Note: the PDK is modified. The flow below ran on ASAP7 with modified .lib files, in which the cells' delays, pin capacitances and power were randomly rescaled. The results are therefore not those of the original ASAP7. The other PDK files (.lef, .gds, wire RC) are unchanged.

--- config.mk ---
export PLATFORM = asap7
export DESIGN_NAME = mips_int_ctrl
export DESIGN_NICKNAME = d
export VERILOG_FILES = /design/src/rtl/mips_int_pkg.sv /design/src/rtl/int_sync.sv /design/src/rtl/mips_int_ctrl.sv
export SDC_FILE = /design/constraint.sdc
export NUM_CORES = 1
export LEC_CHECK = 0
export BUFFER_PORTS_ARGS = -buffer_cell BUFx4_ASAP7_75t_R
export CAP_MARGIN = 10
export CORE_MARGIN = 1.2
export CORE_UTILIZATION = 45
export CORNER = WC
export DETAILED_ROUTE_END_ITERATION = 10
export PLACE_DENSITY_LB_ADDON = 0.15
export SLEW_MARGIN = 20
export SYNTH_ARGS = -nofsm -noshare
export SYNTH_HDL_FRONTEND = slang
export SYNTH_SLANG_ARGS = --single-unit
export WC_NLDM_LIB_FILES = /design/modified/asap7sc7p5t_AO_RVT_SS_nldm_211120.lib /design/modified/asap7sc7p5t_INVBUF_RVT_SS_nldm_220122.lib /design/modified/asap7sc7p5t_OA_RVT_SS_nldm_211120.lib /design/modified/asap7sc7p5t_SIMPLE_RVT_SS_nldm_211120.lib /design/modified/asap7sc7p5t_SEQ_RVT_SS_nldm_220123.lib
--- constraint.sdc ---
# times in ps, capacitances in fF
create_clock -name i_clk -period 322 [get_ports i_clk]
set_input_delay 16.1 -clock i_clk [delete_from_list [all_inputs] [get_ports i_clk]]
set_output_delay 16.1 -clock i_clk [all_outputs]
set_load 10 [all_outputs]
--- src/rtl/mips_int_pkg.sv ---
// Shared definitions for the MIPS external interrupt controller.
package mips_int_pkg;

    // Number of external interrupt sources when the parent does not override it.
    localparam int N_SRC_DEFAULT = 4;

    // Controller states: waiting, requesting the CPU, CPU servicing a source.
    typedef enum logic [1:0] {
        IDLE    = 2'd0,
        REQ     = 2'd1,
        SERVICE = 2'd2
    } int_state_t;

endpackage

--- src/rtl/int_sync.sv ---
// N-bit two-flop synchronizer with synchronous active-high reset.
module int_sync #(
    parameter int WIDTH = 1
) (
    input  logic             i_clk,
    input  logic             i_rst,
    input  logic [WIDTH-1:0] i_d,
    output logic [WIDTH-1:0] o_q
);

    logic [WIDTH-1:0] meta;

    // Two back-to-back flops give the first stage a full cycle to resolve metastability.
    always_ff @(posedge i_clk) begin
        if (i_rst) begin
            meta <= '0;
            o_q  <= '0;
        end else begin
            meta <= i_d;
            o_q  <= meta;
        end
    end

endmodule

--- src/rtl/mips_int_ctrl.sv ---
// External interrupt controller for the pipelined MIPS CPU.
// Edge-triggered sources latch into a pending register, are filtered by a
// mask and arbitrated lowest-index-first; one request is in flight at a time.
// Define INT_CTRL_SYNC_EN to pass i_irq through a 2-flop synchronizer
// (asynchronous sources); without it i_irq must be synchronous to i_clk.
module mips_int_ctrl
    import mips_int_pkg::*;
#(
    parameter int N_SRC = N_SRC_DEFAULT,
    parameter int ID_W  = $clog2(N_SRC)
) (
    input  logic             i_clk,
    input  logic             i_rst,
    input  logic [N_SRC-1:0] i_irq,
    input  logic             i_mask_we,
    input  logic [N_SRC-1:0] i_mask_wdata,
    input  logic             i_ack,
    input  logic             i_eoi,
    output logic             o_ext_int,
    output logic [ID_W-1:0]  o_int_id,
    output logic [N_SRC-1:0] o_pending,
    output logic [N_SRC-1:0] o_mask
);

    int_state_t       state;
    int_state_t       state_next;
    logic [ID_W-1:0]  id_next;
    logic [ID_W-1:0]  win_id;
    logic [N_SRC-1:0] irq_s;
    logic [N_SRC-1:0] irq_prev;
    logic [N_SRC-1:0] irq_edge;
    logic [N_SRC-1:0] pending;
    logic [N_SRC-1:0] mask;
    logic [N_SRC-1:0] eligible;
    logic [N_SRC-1:0] clear_vec;
    logic [N_SRC-1:0] pending_next;

`ifdef INT_CTRL_SYNC_EN
    int_sync #(
        .WIDTH (N_SRC)
    ) u_int_sync (
        .i_clk (i_clk),
        .i_rst (i_rst),
        .i_d   (i_irq),
        .o_q   (irq_s)
    );
`else
    assign irq_s = i_irq;
`endif

    // Previous sampled level; reset to 0 so a line high at reset release counts as one edge.
    always_ff @(posedge i_clk) begin
        if (i_rst) begin
            irq_prev <= '0;
        end else begin
            irq_prev <= irq_s;
        end
    end

    assign irq_edge = irq_s & ~irq_prev;
    assign eligible = pending & mask;

    // Lowest eligible index wins; scanning downward leaves the lowest hit last.
    always_comb begin
        win_id = '0;
        for (int i = N_SRC - 1; i >= 0; i--) begin
            if (eligible[i]) begin
                win_id = ID_W'(i);
            end
        end
    end

    // Next state, latched ID and the pending bit to clear on acknowledge.
    always_comb begin
        state_next = state;
        id_next    = o_int_id;
        clear_vec  = '0;
        case (state)
            IDLE: begin
                if (|eligible) begin
                    state_next = REQ;
                    id_next    = win_id;
                end
            end
            REQ: begin
                if (i_ack) begin
                    state_next          = SERVICE;
                    clear_vec[o_int_id] = 1'b1;
                end else if (!mask[o_int_id]) begin
                    state_next = IDLE;
                end
            end
            SERVICE: begin
                if (i_eoi) begin
                    state_next = IDLE;
                end
            end
            default: begin
                state_next = IDLE;
            end
        endcase
    end

    // A fresh edge is ORed in after the clear so a simultaneous set wins.
    assign pending_next = (pending & ~clear_vec) | irq_edge;

    // State, latched ID and the registered request line to the CPU.
    always_ff @(posedge i_clk) begin
        if (i_rst) begin
            state     <= IDLE;
            o_int_id  <= '0;
            o_ext_int <= 1'b0;
        end else begin
            state     <= state_next;
            o_int_id  <= id_next;
            o_ext_int <= (state_next == REQ);
        end
    end

    // Pending bits are kept regardless of mask; mask resets to all sources enabled.
    always_ff @(posedge i_clk) begin
        if (i_rst) begin
            pending <= '0;
            mask    <= '1;
        end else begin
            pending <= pending_next;
            if (i_mask_we) begin
                mask <= i_mask_wdata;
            end
        end
    end

    assign o_pending = pending;
    assign o_mask    = mask;

endmodule

--- asap7_excerpts/config.mk ---
# Excerpt of asap7/config.mk
# A value set with ?= is a default, which the design's own settings replace.
export DONT_USE_CELLS          = *x1p*_ASAP7* *xp*_ASAP7*
export DONT_USE_CELLS          += SDF* ICG*
export IO_PLACER_H             ?= M4
export IO_PLACER_V             ?= M5
export MIN_ROUTING_LAYER       ?= M2
export MIN_CLK_ROUTING_LAYER   ?= M4
export MAX_ROUTING_LAYER       ?= M7
--- asap7_excerpts/tech.lef ---
# Excerpt of asap7/lef/asap7_tech_1x_201209.lef
LAYER M2
  TYPE ROUTING ;
  DIRECTION HORIZONTAL ;
  WIDTH 0.018 ;
  PITCH 0.045 0.036 ;
END M2
LAYER M3
  TYPE ROUTING ;
  DIRECTION VERTICAL ;
  PITCH 0.036 ;
  WIDTH 0.018 ;
END M3
LAYER M4
  TYPE ROUTING ;
  DIRECTION HORIZONTAL ;
  PITCH 0.048 ;
  WIDTH 0.024 ;
END M4
LAYER M5
  TYPE ROUTING ;
  DIRECTION VERTICAL ;
  PITCH 0.048 ;
  WIDTH 0.024 ;
END M5
LAYER M6
  TYPE ROUTING ;
  DIRECTION HORIZONTAL ;
  PITCH 0.064 ;
  WIDTH 0.032 ;
END M6
LAYER M7
  TYPE ROUTING ;
  DIRECTION VERTICAL ;
  PITCH 0.064 ;
  WIDTH 0.032 ;
  TYPE ROUTING ;
  DIRECTION VERTICAL ;
END M7
# Excerpt of asap7/lef/asap7sc7p5t_28_R_1x_220121a.lef
SITE asap7sc7p5t
  CLASS CORE ;
  SIZE 0.054 BY 0.270 ;
END asap7sc7p5t
--- asap7_excerpts/setRC.tcl ---
# Excerpt of asap7/setRC.tcl
# Resistance in kohm and capacitance in fF, per um of wire. Final timing uses extracted values instead.
set_layer_rc -layer M2 -resistance 4.62311E-02 -capacitance 1.84542E-01
set_layer_rc -layer M3 -resistance 3.63251E-02 -capacitance 1.53955E-01
set_layer_rc -layer M4 -resistance 2.03083E-02 -capacitance 1.89434E-01
set_layer_rc -layer M5 -resistance 1.93005E-02 -capacitance 1.71593E-01
set_layer_rc -layer M6 -resistance 1.18619E-02 -capacitance 1.76146E-01
set_layer_rc -layer M7 -resistance 1.25311E-02 -capacitance 1.47030E-01
set_wire_rc -signal -resistance 3.23151E-02 -capacitance 1.73323E-01
set_wire_rc -clock -resistance 5.13971E-02 -capacitance 1.44549E-01
--- asap7_excerpts/modified/cells.lib ---
/* Modified .lib (not the original ASAP7 values) */
/* Excerpt of the modified library that the flow read. It holds, for a selection of cell families,
   the type with the most instances after synthesis of run 1. Some cells of the worst setup path
   after synthesis of run 1 are included. Some of that path's arcs have their delay table, with only
   the index points near the path's slews and loads. The other tables are samples, cut to their
   first index points. All files have the units and conditions of the first. Other cells, attributes
   and tables are omitted. */
/* /design/modified/asap7sc7p5t_AO_RVT_SS_nldm_211120.lib (modified) */
library (asap7sc7p5t_AO_RVT_SS_nldm_211120) {
  delay_model : table_lookup;
  capacitive_load_unit (1,ff);
  leakage_power_unit : "1pW";
  time_unit : "1ps";
  voltage_unit : "1V";
  nom_voltage : 0.63;
  lu_table_template (delay_template_7x7_x1) {
    variable_1 : input_net_transition;
    variable_2 : total_output_net_capacitance;
  }
  cell (AO21x1_ASAP7_75t_R) {
    area : 0.08748;
    leakage_power () {
      value : 2377.4;
    }
    pin (Y) {
      direction : output;
      function : "(A1 * A2) + (B)";
    }
    pin (A1) {
      direction : input;
      capacitance : 0.370444;
      rise_capacitance : 0.370444;
      fall_capacitance : 0.365083;
    }
    pin (A2) {
      direction : input;
      capacitance : 0.380341;
      rise_capacitance : 0.38017;
      fall_capacitance : 0.380341;
    }
    pin (B) {
      direction : input;
      capacitance : 0.380982;
      rise_capacitance : 0.378246;
      fall_capacitance : 0.380982;
    }
  }
  cell (AOI21x1_ASAP7_75t_R) {
    area : 0.11664;
    pin (Y) {
      direction : output;
      function : "(!A1 * !B) + (!A2 * !B)";
      timing () {
        related_pin : "A2";
        timing_sense : negative_unate;
        timing_type : combinational;
        cell_rise (delay_template_7x7_x1) {
          index_1 ("5, 10, 20");
          index_2 ("0.36, 0.72, 1.44");
          values ( \
            "11.7602, 13.9477, 18.2788", \
            "13.0731, 15.2789, 19.6247", \
            "15.4386, 17.6928, 22.0373" \
          );
        }
      }
    }
    pin (A1) {
      direction : input;
      capacitance : 0.741204;
      rise_capacitance : 0.734983;
      fall_capacitance : 0.741204;
    }
    pin (A2) {
      direction : input;
      capacitance : 0.637453;
      rise_capacitance : 0.637453;
      fall_capacitance : 0.635834;
    }
    pin (B) {
      direction : input;
      capacitance : 0.767772;
      rise_capacitance : 0.767772;
      fall_capacitance : 0.766253;
    }
  }
}
/* /design/modified/asap7sc7p5t_INVBUF_RVT_SS_nldm_220122.lib (modified) */
library (asap7sc7p5t_INVBUF_RVT_SS_nldm_211120) {
  lu_table_template (delay_template_7x7_x1) {
    variable_1 : input_net_transition;
    variable_2 : total_output_net_capacitance;
  }
  power_lut_template (power_template_7x7_x1) {
    variable_1 : input_transition_time;
    variable_2 : total_output_net_capacitance;
  }
  cell (BUFx6f_ASAP7_75t_R) {
    area : 0.1458;
    leakage_power () {
      value : 8090.53;
    }
    pin (Y) {
      direction : output;
      function : "A";
      timing () {
        related_pin : "A";
        timing_sense : positive_unate;
        timing_type : combinational;
        cell_rise (delay_template_7x7_x1) {
          index_1 ("5, 10, 20");
          index_2 ("2.88, 5.76, 11.52");
          values ( \
            "27.7202, 32.8338, 41.9064", \
            "30.2878, 35.4884, 44.4853", \
            "35.2219, 40.2928, 49.2886" \
          );
        }
      }
      internal_power () {
        related_pin : "A";
        rise_power (power_template_7x7_x1) {
          index_1 ("5, 10");
          index_2 ("2.88, 5.76");
          values ( \
            "0.405209, 0.422455", \
            "0.400464, 0.41736" \
          );
        }
      }
    }
    pin (A) {
      direction : input;
      capacitance : 0.940162;
      rise_capacitance : 0.940162;
      fall_capacitance : 0.939137;
    }
  }
  cell (INVx1_ASAP7_75t_R) {
    area : 0.04374;
    leakage_power () {
      value : 954.663;
    }
    pin (Y) {
      direction : output;
      function : "!A";
      timing () {
        related_pin : "A";
        timing_sense : negative_unate;
        timing_type : combinational;
        cell_rise (delay_template_7x7_x1) {
          index_1 ("40, 80");
          index_2 ("2.88, 5.76, 11.52");
          values ( \
            "55.7278, 83.5737, 138.946", \
            "75.3852, 106.513, 162.058" \
          );
        }
      }
    }
    pin (A) {
      direction : input;
      capacitance : 0.607704;
      rise_capacitance : 0.607704;
      fall_capacitance : 0.607018;
    }
  }
}
/* /design/modified/asap7sc7p5t_OA_RVT_SS_nldm_211120.lib (modified) */
library (asap7sc7p5t_OA_RVT_SS_nldm_211120) {
  lu_table_template (delay_template_7x7_x1) {
    variable_1 : input_net_transition;
    variable_2 : total_output_net_capacitance;
  }
  cell (OA211x2_ASAP7_75t_R) {
    area : 0.11664;
    pin (Y) {
      direction : output;
      function : "(A1 * B * C) + (A2 * B * C)";
      timing () {
        related_pin : "A2";
        timing_sense : positive_unate;
        timing_type : combinational;
        cell_rise (delay_template_7x7_x1) {
          index_1 ("160, 320");
          index_2 ("1.44, 2.88, 5.76");
          values ( \
            "80.2709, 87.7481, 100.166", \
            "101.014, 109.201, 121.917" \
          );
        }
      }
    }
    pin (A1) {
      direction : input;
      capacitance : 0.307712;
      rise_capacitance : 0.306037;
      fall_capacitance : 0.307712;
    }
    pin (A2) {
      direction : input;
      capacitance : 0.327354;
      rise_capacitance : 0.327354;
      fall_capacitance : 0.327048;
    }
    pin (B) {
      direction : input;
      capacitance : 0.248161;
      rise_capacitance : 0.248161;
      fall_capacitance : 0.244756;
    }
    pin (C) {
      direction : input;
      capacitance : 0.255106;
      rise_capacitance : 0.255106;
      fall_capacitance : 0.250423;
    }
  }
  cell (OA22x2_ASAP7_75t_R) {
    area : 0.1458;
    leakage_power () {
      value : 1993.57;
    }
    pin (Y) {
      direction : output;
      function : "(A1 * B1) + (A1 * B2) + (A2 * B1) + (A2 * B2)";
    }
    pin (A1) {
      direction : input;
      capacitance : 0.343746;
      rise_capacitance : 0.340941;
      fall_capacitance : 0.343746;
    }
    pin (A2) {
      direction : input;
      capacitance : 0.369688;
      rise_capacitance : 0.369643;
      fall_capacitance : 0.369688;
    }
    pin (B1) {
      direction : input;
      capacitance : 0.31331;
      rise_capacitance : 0.31331;
      fall_capacitance : 0.313044;
    }
    pin (B2) {
      direction : input;
      capacitance : 0.349071;
      rise_capacitance : 0.349071;
      fall_capacitance : 0.345536;
    }
  }
  cell (OAI21x1_ASAP7_75t_R) {
    area : 0.11664;
    pin (Y) {
      direction : output;
      function : "(!A1 * !A2) + (!B)";
      timing () {
        related_pin : "A1";
        timing_sense : negative_unate;
        timing_type : combinational;
        cell_fall (delay_template_7x7_x1) {
          index_1 ("10, 20, 40");
          index_2 ("0.72, 1.44");
          values ( \
            "13.3815, 17.0235", \
            "16.0003, 19.8916", \
            "19.9124, 24.5192" \
          );
        }
      }
    }
    pin (A1) {
      direction : input;
      capacitance : 0.699203;
      rise_capacitance : 0.699203;
      fall_capacitance : 0.692566;
    }
    pin (A2) {
      direction : input;
      capacitance : 0.59457;
      rise_capacitance : 0.59457;
      fall_capacitance : 0.593299;
    }
    pin (B) {
      direction : input;
      capacitance : 0.793941;
      rise_capacitance : 0.793315;
      fall_capacitance : 0.793941;
    }
  }
}
/* /design/modified/asap7sc7p5t_SIMPLE_RVT_SS_nldm_211120.lib (modified) */
library (asap7sc7p5t_SIMPLE_RVT_SS_nldm_211120) {
  lu_table_template (delay_template_7x7_x1) {
    variable_1 : input_net_transition;
    variable_2 : total_output_net_capacitance;
  }
  power_lut_template (power_template_7x7_x1) {
    variable_1 : input_transition_time;
    variable_2 : total_output_net_capacitance;
  }
  cell (AND2x2_ASAP7_75t_R) {
    area : 0.08748;
    leakage_power () {
      value : 3500.61;
    }
    pin (Y) {
      direction : output;
      function : "(A * B)";
      timing () {
        related_pin : "A";
        timing_sense : positive_unate;
        timing_type : combinational;
        cell_rise (delay_template_7x7_x1) {
          index_1 ("5, 10");
          index_2 ("1.44, 2.88");
          values ( \
            "26.915, 32.3118", \
            "28.2713, 33.6654" \
          );
        }
      }
    }
    pin (A) {
      direction : input;
      capacitance : 0.335622;
      rise_capacitance : 0.335622;
      fall_capacitance : 0.327865;
    }
    pin (B) {
      direction : input;
      capacitance : 0.367791;
      rise_capacitance : 0.367416;
      fall_capacitance : 0.367791;
    }
  }
  cell (NAND2x1_ASAP7_75t_R) {
    area : 0.08748;
    leakage_power () {
      value : 1070.89;
    }
    pin (Y) {
      direction : output;
      function : "(!A) + (!B)";
      timing () {
        related_pin : "A";
        timing_sense : negative_unate;
        timing_type : combinational;
        cell_rise (delay_template_7x7_x1) {
          index_1 ("5, 10, 20");
          index_2 ("0.72, 1.44, 2.88");
          values ( \
            "14.1904, 18.69, 27.4996", \
            "15.7491, 20.2874, 29.1335", \
            "19.1029, 23.6136, 32.46" \
          );
        }
      }
      internal_power () {
        related_pin : "B";
        rise_power (power_template_7x7_x1) {
          index_1 ("5, 10, 20");
          index_2 ("0.72, 1.44");
          values ( \
            "0.162576, 0.167661", \
            "0.155899, 0.162266", \
            "0.150714, 0.154148" \
          );
        }
      }
    }
    pin (A) {
      direction : input;
      capacitance : 0.684425;
      rise_capacitance : 0.684425;
      fall_capacitance : 0.660391;
    }
    pin (B) {
      direction : input;
      capacitance : 0.684089;
      rise_capacitance : 0.68402;
      fall_capacitance : 0.684089;
    }
  }
  cell (NOR2x1_ASAP7_75t_R) {
    area : 0.08748;
    leakage_power () {
      value : 1447.21;
    }
    pin (Y) {
      direction : output;
      function : "(!A * !B)";
      timing () {
        related_pin : "A";
        timing_sense : negative_unate;
        timing_type : combinational;
        cell_rise (delay_template_7x7_x1) {
          index_1 ("5, 10");
          index_2 ("0.72, 1.44, 2.88");
          values ( \
            "17.8492, 23.8013, 35.5757", \
            "19.9383, 25.9346, 37.7573" \
          );
        }
      }
    }
    pin (A) {
      direction : input;
      capacitance : 0.883793;
      rise_capacitance : 0.858306;
      fall_capacitance : 0.883793;
    }
    pin (B) {
      direction : input;
      capacitance : 0.898315;
      rise_capacitance : 0.898315;
      fall_capacitance : 0.896695;
    }
  }
  cell (OR3x1_ASAP7_75t_R) {
    area : 0.08748;
    leakage_power () {
      value : 1117.62;
    }
    pin (Y) {
      direction : output;
      function : "(A) + (B) + (C)";
      timing () {
        related_pin : "A";
        timing_sense : positive_unate;
        timing_type : combinational;
        cell_rise (delay_template_7x7_x1) {
          index_1 ("5, 10, 20");
          index_2 ("0.72, 1.44");
          values ( \
            "17.9032, 22.4388", \
            "19.5263, 24.0841", \
            "22.7631, 27.2967" \
          );
        }
      }
    }
    pin (A) {
      direction : input;
      capacitance : 0.52172;
      rise_capacitance : 0.52172;
      fall_capacitance : 0.521017;
    }
    pin (B) {
      direction : input;
      capacitance : 0.485358;
      rise_capacitance : 0.479094;
      fall_capacitance : 0.485358;
    }
    pin (C) {
      direction : input;
      capacitance : 0.485853;
      rise_capacitance : 0.477365;
      fall_capacitance : 0.485853;
    }
  }
}
/* /design/modified/asap7sc7p5t_SEQ_RVT_SS_nldm_220123.lib (modified) */
library (asap7sc7p5t_SEQ_RVT_SS_nldm_220123) {
  lu_table_template (delay_template_7x7) {
    variable_1 : input_net_transition;
    variable_2 : total_output_net_capacitance;
  }
  power_lut_template (passive_power_template_7x1) {
    variable_1 : input_transition_time;
  }
  cell (DFFHQNx1_ASAP7_75t_R) {
    area : 0.2916;
    leakage_power () {
      value : 3400.1;
    }
    pin (QN) {
      direction : output;
      function : "IQN";
      timing () {
        related_pin : "CLK";
        timing_sense : non_unate;
        timing_type : rising_edge;
        cell_fall (delay_template_7x7) {
          index_1 ("5, 10");
          index_2 ("0.72, 1.44, 2.88");
          values ( \
            "71.701, 80.3416, 93.9426", \
            "73.5864, 82.2225, 95.8371" \
          );
        }
      }
    }
    pin (CLK) {
      direction : input;
      capacitance : 0.397508;
      rise_capacitance : 0.397445;
      fall_capacitance : 0.397508;
      internal_power () {
        when : "(!D * !QN)";
        fall_power (passive_power_template_7x1) {
          index_1 ("5, 10");
          values ( \
            "0.509971, 0.507595" \
          );
        }
      }
    }
    pin (D) {
      direction : input;
      capacitance : 0.467006;
      rise_capacitance : 0.467006;
      fall_capacitance : 0.461605;
    }
    ff (IQN,IQNN) {
      clocked_on : "CLK";
      next_state : "!D";
    }
  }
}
(results with the modified .lib)
The excerpt's cells in the synthesized netlist of run 1
Cells by type: DFFHQNx1 (count 16, area 4.666 µm²); INVx1 (count 12, area 0.525 µm²); NAND2x1 (count 8, area 0.700 µm²); OR3x1 (count 8, area 0.700 µm²); BUFx6f (count 6, area 0.875 µm²); AO21x1 (count 5, area 0.437 µm²); AOI21x1 (count 3, area 0.350 µm²); AND2x2 (count 3, area 0.262 µm²); OA22x2 (count 2, area 0.292 µm²); OA211x2 (count 2, area 0.233 µm²); NOR2x1 (count 2, area 0.175 µm²); OAI21x1 (count 1, area 0.117 µm²); other types (9) (count 21, area 2.027 µm²); all cells (count 89, area 11.358 µm²).

Slew, load and delay along the worst setup path after synthesis of run 1
Ideal clock, no wire load.

Kind: register to register. Clock arrival at the launching flip-flop: 0.0 ps.

Arc by arc: DFFHQNx1 (arc CLK -> QN, edges rise -> fall, input slew 0.0 ps, output load 2.09 fF, cell delay 84.6 ps); INVx1 (arc A -> Y, edges fall -> rise, input slew 48.7 ps, output load 10.33 fF, cell delay 132.5 ps); OA211x2 (arc A2 -> Y, edges rise -> rise, input slew 228.2 ps, output load 0.70 fF, cell delay 85.1 ps); OAI21x1 (arc A1 -> Y, edges rise -> fall, input slew 27.4 ps, output load 0.64 fF, cell delay 17.0 ps); AOI21x1 (arc A2 -> Y, edges fall -> rise, input slew 19.5 ps, output load 0.47 fF, cell delay 16.0 ps).

Data arrival time: 335.1 ps. Data required time: 290.8 ps. Setup slack: -44.3 ps.

(results with the modified .lib)
==> results by group, run 1 <==
Route
  • DRT antenna net count: 0
  • Vias per Instance: roughly 5.2
  • Drt total wl: 214 um
  • DR WL/cell: 1.25 um
  • TritonRoute pass-1 iters: 2
  • DR vias: 887
  • Wl on M2: 75 um
  • DR WL M3: 104 um
  • Drt drc: 0
  • M4 WL: 20 um
  • DRT iter0 DRCs: 17

Yosys
  • Synth Register Bits: 16
  • Post-synthesis cell count: roughly 90
  • Synth Flop Type: DFFHQNx1
  • Synth warn: 1
  • Top post-synthesis cells by area: DFFHQNx1 41%, BUFx6f 7.7%, NAND2x1 6.2%
  • Mean post-synth cell area: around 0.13 um2
  • Ys async rst share: 0%
  • Yosys top cell area share: 41.1%
  • Cell taking the most area after synthesis: DFFHQNx1
  • Synth cell types: 21
  • Synthesized Nets: between 100 and 150
  • Post-synthesis sequential area ratio: 41.1%
  • Post-Syn Area: about 11 um2

Global routing
  • Largest net degree at the start of global routing: 10
  • Vias in the first global route: 824
  • Congestion Overflow GR: 0
  • First-pass GRT wire length: 339 um
  • All-Layer GR Usage: under 10%

STA
  • Slew Viols, Final: 0
  • Endpoints failing hold: 0
  • Relative slew margins: 63.0%
  • Final Skew: 5.91 ps
  • Min Tclk post-route: 318 ps
  • Worst setup margin: 3.87 ps
  • Max Freq: between 3000 and 4000 MHz
  • Final Cycle Share: a little over nine tenths
  • RSZ-0062 raised after global routing: yes
  • Actual slew at the worst max-slew pin: approximately 120 ps
  • Final setup violation count: 0

Pwr
  • Maximum vdd drop: 0.00405 V
  • Power consumption: around 0.00014 W
  • Lkg Pwr: about 300 nW
  • PD cells: a little over 8000 nW/um2

Floorplan
  • Chip height: 7.42 um
  • Die X: 7.42 um
  • I/O pin total: 24
  • Initial Util: 47.0%
  • Placeable Area: 24.1 um2
  • Rows: 18
  • DIE AREA: 55.1 um2

Layout
  • Final core occ: 69.9%
  • FF+latch area: 4.67 um2
  • Commonest cells after routing, fill and taps aside: 16 x BUFx2, 16 x DFFHQNx1, 15 x BUFx3, 12 x BUFx4
  • NumNets Final: 149
  • Synth-to-Final Area Change: 48.6%
  • Fin cells: 171
  • Share of layout cells above drive strength 1: between 60% and 70%
  • Ant. Diodes: 0
  • Fillers: 124
  • Multi-input gate area: 4.68 um2

Clock network
  • CTS root buf: BUFx2
  • H-tree Lvls: 1
  • CTS tree: built
  • Worst-path clk slew: between 50 and 60 ps
  • CTS sink cnt: 16
  • CTS Buffer Depth: 2
  • Worst-Skew Late Latency: 87 ps
  • Cts bufs inserted: 3

Placement
  • GPL Wtd Cong: 0.450
  • IO buf count: 23
  • Post-Place Worst Slack: approximately 32 ps
  • Dpl cells: 141
  • Dpl hpwl: 160 um

Worst setup path
  • WP data required: 306 ps
  • Peak fanout along the critical path: 2
  • Startpoint type of the worst setup path: register
  • Slowest-stage cell, CP: DFFHQNx1
  • Arr. time, crit path: 302 ps
  • Crit path largest cell delay: 94 ps
  • Crit. End Element: primary output
  • Kind of critical path: register to primary output
  • Critical Path, Cell by Cell: BUFx3 > INVx3 > BUFx6f
  • Path depth of the worst reg2reg path: 5

Min path
  • Hold Crit Depth: 5
  • Worst Hold Class: input port to register

Run status
  • Status: complete, no violations

Job
  • Maxcap violations: 0
-- power by group --
part	internal [W]	leakage, nW	switching, W
sequential	0.0000576	51.4	0.00000282
clock	0.0000122	6.74	0.0000138
combinational	0.0000274	240	0.0000246
total	0.0000971	298	0.0000413
-- cell type report --
type	count	share of cell area [%]
Clock buffer	4	1.99
Multi-Input combinational cell	47	27.7
Timing Repair Buffer	52	30.5
Inverter	16	5.96
Sequential cell	16	27.6
Tap cell	36	6.22
-- path summary, 6_finish.rpt --
check | slack [ps] | to | start
max | 4 | o_mask[3] | o_mask[3]
min | 4 | state[0] | i_ack
max reg2reg | 6 | o_int_id[1] | o_mask[2]
min reg2reg | 82 | o_pending[0] | irq_prev[0]
-- cells by family after synthesis --
group           count (synthesis)  share of synthesized area [%]
simple gates                   28                           22.3
buf+inv                        26                           17.7
compound gates                 19                           18.9
flops                          16                           41.1
-- synth_stat cells, drive strengths merged (2+ instances only) --
master / instances
AO21: 5
DFFHQN: 16
AND2: 4
OA22: 2
NOR2: 2
OA211: 2
AO32: 4
OR3: 8
AOI21: 3
INV: 16
BUF: 10
OR2: 5
NAND2: 8
-- per-stage QoR --
step / TNS [ps] / hold slack, ps / instance area (um2)
finish: 0 / 3.57 / 16.9
global route: -27.3 / 1.64 / 16.9
CTS: 0 / 1.09 / 15.7
detailed placement: 0 / 72.4 / 14.0
global placement: 0 / 71.4 / 14.0
floorplan: 0 / 25.7 / 11.5
-- sequential cells by signal (all words and copies together) (netlist names) --
register and flops:
o_mask 4, o_pending 4, irq_prev 4, o_int_id 2
state 2
-- critical path, delay by kind of cell, from the launching register on --
kind / cells / cell delay (ps)
buf+inv: 3 / 120
flops: 1 / 93
-- per-layer routing --
layer	up-vias	part of all wire, %	track usage (%)
M1	374	-	-
M2	448	35	8.80
M3	48	49	9.37
M4	17	9.3	1.81
M5	0	6.1	3.71
M6	0	0	0
M7	-	0	0
-- timing repair --
action	CTS	global route
setup buffers	7	6
resized for setup	7	11
setup endpoints to repair	7	13
hold buffers	8	5
pin swaps	0	3
endpoints found under the hold margin	13	6
(Power assumes the default switching activity.)
==> inputs of run 2 (changes only) <==
--- a/config.mk
+++ b/config.mk
@@ -7,7 +7,7 @@
 export LEC_CHECK = 0
 export BUFFER_PORTS_ARGS = -buffer_cell BUFx4_ASAP7_75t_R
 export CAP_MARGIN = 10
-export CORE_MARGIN = 1.2
+export CORE_MARGIN = 0.75
 export CORE_UTILIZATION = 45
 export CORNER = WC
 export DETAILED_ROUTE_END_ITERATION = 10
(results with the modified .lib)
==> results by group, run 2 (synthesized netlist as in run 1, its figures left out) <==
Run status
  • Status: complete, no violations

Worst setup path
  • RR Startpoint: o_mask[2]
  • Crit. End Element: primary output
  • Worst reg2reg setup slack: slightly above 9 ps
  • Crit path largest cell delay: 92 ps
  • WP data required: 306 ps
  • RR Endpoint: o_int_id[1]
  • Startpoint type of the worst setup path: register
  • Critical path's top delay family: buffers and inverters
  • Critical Path, Cell by Cell: BUFx3 > INVx3 > BUFx12f
  • Arr. time, crit path: 301 ps
  • Crit path launch: o_mask[1]
  • Slowest-stage cell, CP: DFFHQNx1
  • Peak fanout along the critical path: 3
  • Worst path bufs/invs: 3
  • Path depth of the worst reg2reg path: 5
  • Kind of critical path: register to primary output

Route
  • Vias per Instance: 5.26
  • DRT iter0 DRCs: 10
  • Drt total wl: 219 um
  • DR WL/cell: between 1 and 1.5 um
  • TritonRoute pass-1 iters: 2
  • Wl on M2: 81 um
  • DR vias: 883
  • M4 WL: 15 um
  • Drt drc: 0
  • DRT antenna net count: 0
  • DR WL M3: 114 um

Pwr
  • Share of total power in combinational logic: 37.9%
  • Psw: 0.0000413 W
  • Power consumption: ~0.00014 W
  • Cell-internal power: roughly 0.000097 W
  • Lkg Pwr: 300 nW
  • Power share of the sequential group: 43.6%
  • PD cells: between 8000 and 9000 nW/um2
  • Sw frac: 29.7%
  • Maximum vdd drop: 0.00313 V
  • Clock power share: 18.5%

Clock network
  • Worst-path clk slew: 54 ps
  • CTS root buf: BUFx2
  • H-tree Lvls: 1
  • Cts bufs inserted: 3
  • Worst-Skew Late Latency: 88 ps
  • CTS Buffer Depth: 2
  • CTS tree: built
  • CTS sink cnt: 16

Placement
  • GPL Wtd Cong: 0.482
  • Post-Place Worst Slack: roughly 30 ps
  • Placed Area: 14.0 um2
  • IO buf count: 23
  • Dpl hpwl: 152 um

STA
  • Min Tclk post-route: around 320 ps
  • Actual slew at the worst max-slew pin: approximately 130 ps
  • Final Cycle Share: 98.4%
  • RSZ-0062 raised after global routing: yes
  • WHS: 3.44 ps
  • Worst setup margin: 5.31 ps
  • Final Skew: 6.99 ps
  • Endpoints failing hold: 0
  • Slew Viols, Final: 0
  • Max Freq: 3160 MHz
  • Relative slew margins: between 60 and 70%
  • Final setup violation count: 0

Global routing
  • First-pass GRT wire length: ~340 um
  • All-Layer GR Usage: 6.60%
  • Congestion Overflow GR: 0
  • Vias in the first global route: 852
  • Largest net degree at the start of global routing: 10

Min path
  • Worst hold path startpoint: i_ack
  • Hold Crit Depth: 5
  • WHS Endpoint: state[0]
  • Worst Hold Class: input port to register

Layout
  • Final core occ: 69.6%
  • Synth-to-Final Area Change: 48.0%
  • Most common cell after layout, fill and taps aside: DFFHQNx1
  • Commonest cells after routing, fill and taps aside: 16 x DFFHQNx1, 15 x BUFx2, 13 x BUFx3, 12 x BUFx4
  • NumNets Final: about 150
  • Share of layout cells above drive strength 1: 59.8%
  • Ant. Diodes: 0
  • Final Cell Area: 16.8 um2

Floorplan
  • Initial Util: between 40% and 50%
  • I/O pin total: 24
  • Rows: 18
  • Die X: 6.52 um
  • DIE AREA: 42.5 um2
  • Placeable Area: 24.1 um2
  • Chip height: roughly 6.5 um

Job
  • Maxcap violations: 0
==> run 2: layout make-up <==
type | instances | area, um2
Clock buffer | 4 | 0.335
Fill cell | 130 | 7.33
Inverter | 16 | 1.01
Multi-Input combinational cell | 47 | 4.68
Sequential cell | 16 | 4.67
Tap cell | 36 | 1.05
Timing Repair Buffer | 49 | 5.07
==> run 2: routing by layer <==
metal	track usage, %	share of wire [%]
M5	3.66	3.2
M2	12.9	37
M7	0	0
M4	1.92	6.8
M6	0	0
M3	13.7	52
==> run 2: what timing repair did <==
item                                    CTS  global route
setup buffers                             5             7
pin swaps                                 0             2
endpoints found under the setup margin    7            13
hold buffers                              7             5
cloned                                    0             0
gates resized for setup                   8            13
endpoints found under the hold margin    15             5
==> run 2: worst max-delay path by stage <==
stage / depth (start not counted) / endpoint / slack, ps
finish: 3 / o_mask[1] / 5
global route: 3 / o_mask[1] / -8
CTS: 2 / o_pending[2] / 0.2
detailed placement: 4 / o_int_id[1] / 31
global placement: 4 / o_int_id[1] / 37
floorplan: 4 / o_pending[0] / 6
==> run 2: worst register-to-register path, stage by stage, from the launching register on <==
cell	delay [ps]
DFFHQNx1	100
BUFx6f	49
OA22x2	44
OA21x2	41
OR3x1	42
INVx1	22
==> run 2: per-stage QoR <==
step                cells  setup TNS (ps)
finish                168               0
global route          168           -17.8
CTS                   156               0
detailed placement    141               0
global placement      141               0
floorplan              89               0
==> run 2: power groups by stage <==
stage                      Clock, W  Sequential (W)  Combinational, W
final                     0.0000256       0.0000606         0.0000526
after detailed placement          0       0.0000637         0.0000419
after CTS                 0.0000257       0.0000606         0.0000468
after floorplan                   0       0.0000628         0.0000361
after global placement            0       0.0000636         0.0000416
after global routing      0.0000276       0.0000609         0.0000546
==> inputs of run 3 (changes only) <==
--- a/config.mk
+++ b/config.mk
@@ -11,7 +11,7 @@
 export CORE_UTILIZATION = 45
 export CORNER = WC
 export DETAILED_ROUTE_END_ITERATION = 10
-export PLACE_DENSITY_LB_ADDON = 0.15
+export PLACE_DENSITY = 0.69
 export SLEW_MARGIN = 20
 export SYNTH_ARGS = -nofsm -noshare
 export SYNTH_HDL_FRONTEND = slang
(results with the modified .lib)
==> results by group, run 3 (synthesized netlist as in run 1, its figures left out) <==
Run status
  • Status: complete, no violations

Job
  • Maxcap violations: 0

Global routing
  • All-Layer GR Usage: 6.37%
  • Largest net degree at the start of global routing: 10
  • First-pass GRT wire length: 336 um
  • Congestion Overflow GR: 0
  • Vias in the first global route: 838

Pwr
  • Lkg Pwr: ~270 nW
  • PD cells: 8140 nW/um2
  • Power consumption: 0.000130 W
  • Maximum vdd drop: between 0.003 and 0.004 V

STA
  • Max Freq: 3170 MHz
  • Actual slew at the worst max-slew pin: 122 ps
  • Final Cycle Share: 98.0%
  • RSZ-0062 raised after global routing: yes
  • Slew Viols, Final: 0
  • Final setup violation count: 0
  • Final Skew: 5.46 ps
  • Relative slew margins: 61.8%
  • Worst setup margin: 6.54 ps
  • Min Tclk post-route: 315 ps
  • Endpoints failing hold: 0
  • WHS: between 7 and 8 ps

Worst setup path
  • Peak fanout along the critical path: 2
  • Kind of critical path: register to primary output
  • WP data required: between 300 and 400 ps
  • Path depth of the worst reg2reg path: 5
  • Arr. time, crit path: 299 ps
  • Worst reg2reg setup slack: 12 ps
  • Startpoint type of the worst setup path: register
  • RR Startpoint: o_mask[2]
  • Crit. End Element: primary output
  • RR Endpoint: o_int_id[0]

Clock network
  • CTS Buffer Depth: 2
  • Cts bufs inserted: 3
  • CTS sink cnt: 16
  • CTS root buf: BUFx2
  • Worst-path clk slew: 51 ps
  • CTS tree: built
  • H-tree Lvls: 1
  • Worst-Skew Late Latency: 84 ps

Route
  • Drt total wl: 205 um
  • TritonRoute pass-1 iters: 2
  • Drt drc: 0
  • DR WL/cell: approximately 1.3 um
  • DRT antenna net count: 0
  • M4 WL: roughly 15 um
  • Vias per Instance: ~5.4
  • DRT iter0 DRCs: 40
  • Wl on M2: ~80 um
  • DR vias: 867
  • DR WL M3: 98 um

Floorplan
  • Initial Util: 47.0%
  • Placeable Area: between 20 and 25 um2
  • I/O pin total: 24
  • Die X: 6.52 um
  • DIE AREA: 42.5 um2
  • Chip height: about 6.5 um
  • Rows: 18

Placement
  • Post-Place Worst Slack: 42.2 ps
  • Placed Area: 14.2 um2
  • Dpl hpwl: ~150 um
  • GPL Wtd Cong: 0.489
  • IO buf count: 23

Layout
  • NumNets Final: approximately 140
  • Final Cell Area: 16.0 um2
  • Most common cell after layout, fill and taps aside: DFFHQNx1
  • Commonest cells after routing, fill and taps aside: 16 x DFFHQNx1, 14 x BUFx3, 12 x BUFx4, 11 x INVx2, 10 x BUFx2
  • Synth-to-Final Area Change: 41.1%
  • Ant. Diodes: 0
  • Final core occ: approximately two thirds
  • Share of layout cells above drive strength 1: 58.7%
  • Fillers: 140

Min path
  • Hold Crit Depth: 3
  • Worst Hold Class: input port to register
  • WHS Endpoint: state[0]
  • Worst hold path startpoint: i_rst
-- run 3: changes by cell type in the layout (fill, tap and decap cells not counted) --
cell	previous run	this run
INVx2	8	11
INVx1	4	3
BUFx3	13	14
INVx3	3	1
BUFx12f	2	0
BUFx6f	5	6
BUFx2	15	10
BUFx4f	6	5
-- run 3: final cells by class --
cell class	instances	area, um2	share of cell area, %
timing repair buffer	44	4.42	27.6
tap	36	1.05	6.55
sequential	16	4.67	29.1
inverter	16	0.991	6.19
clock buffer	3	0.219	1.36
multi-input combinational	47	4.68	29.2
-- run 3: how the worst max path moves through the flow --
stage	startpoint	to	slack (ps)	depth (start not counted)
after detailed placement	o_pending[3]	o_int_id[1]	42	4
after floorplan	o_int_id[1]	o_pending[0]	6	4
after global placement	o_pending[2]	o_int_id[0]	43	4
after CTS	o_mask[3]	o_mask[3]	0.4	3
final	o_pending[1]	o_pending[1]	7	3
after global routing	o_pending[1]	o_pending[1]	-3	3
-- run 3: worst max-delay path, cell delays in order, from the launching register on --
cell and delay [ps]:
DFFHQNx1 94, BUFx3 51, INVx2 21, BUFx6f 48
-- run 3: per-layer routing --
| metal | share of wire (%) | track usage, % |
|---|---|---|
| M7 | 0 | 0 |
| M3 | 48 | 12.5 |
| M5 | 4.9 | 3.35 |
| M6 | 0 | 0 |
| M4 | 7.3 | 2.32 |
| M2 | 39 | 13.0 |
-- run 3: through the flow --
step	cells	TNS (ps)
after detailed placement	143	0
after CTS	157	0
after global placement	143	0
after floorplan	89	0
final	162	0
after global routing	162	-5.81
-- run 3: repair_timing --
action | CTS | global route
hold buffers | 7 | 0
setup buffers | 4 | 6
cloned | 0 | 0
gates resized for setup | 11 | 7
endpoints found under the setup margin | 8 | 11
hold endpoints to repair | 11 | 0
-- run 3: where the power goes --
group / internal, W / total (W) / switching [W]
combinational: 0.0000255 / 0.0000499 / 0.0000242
clock: 0.00000768 / 0.0000199 / 0.0000122
sequential: 0.0000575 / 0.0000605 / 0.00000294
total: 0.0000907 / 0.000130 / 0.0000394
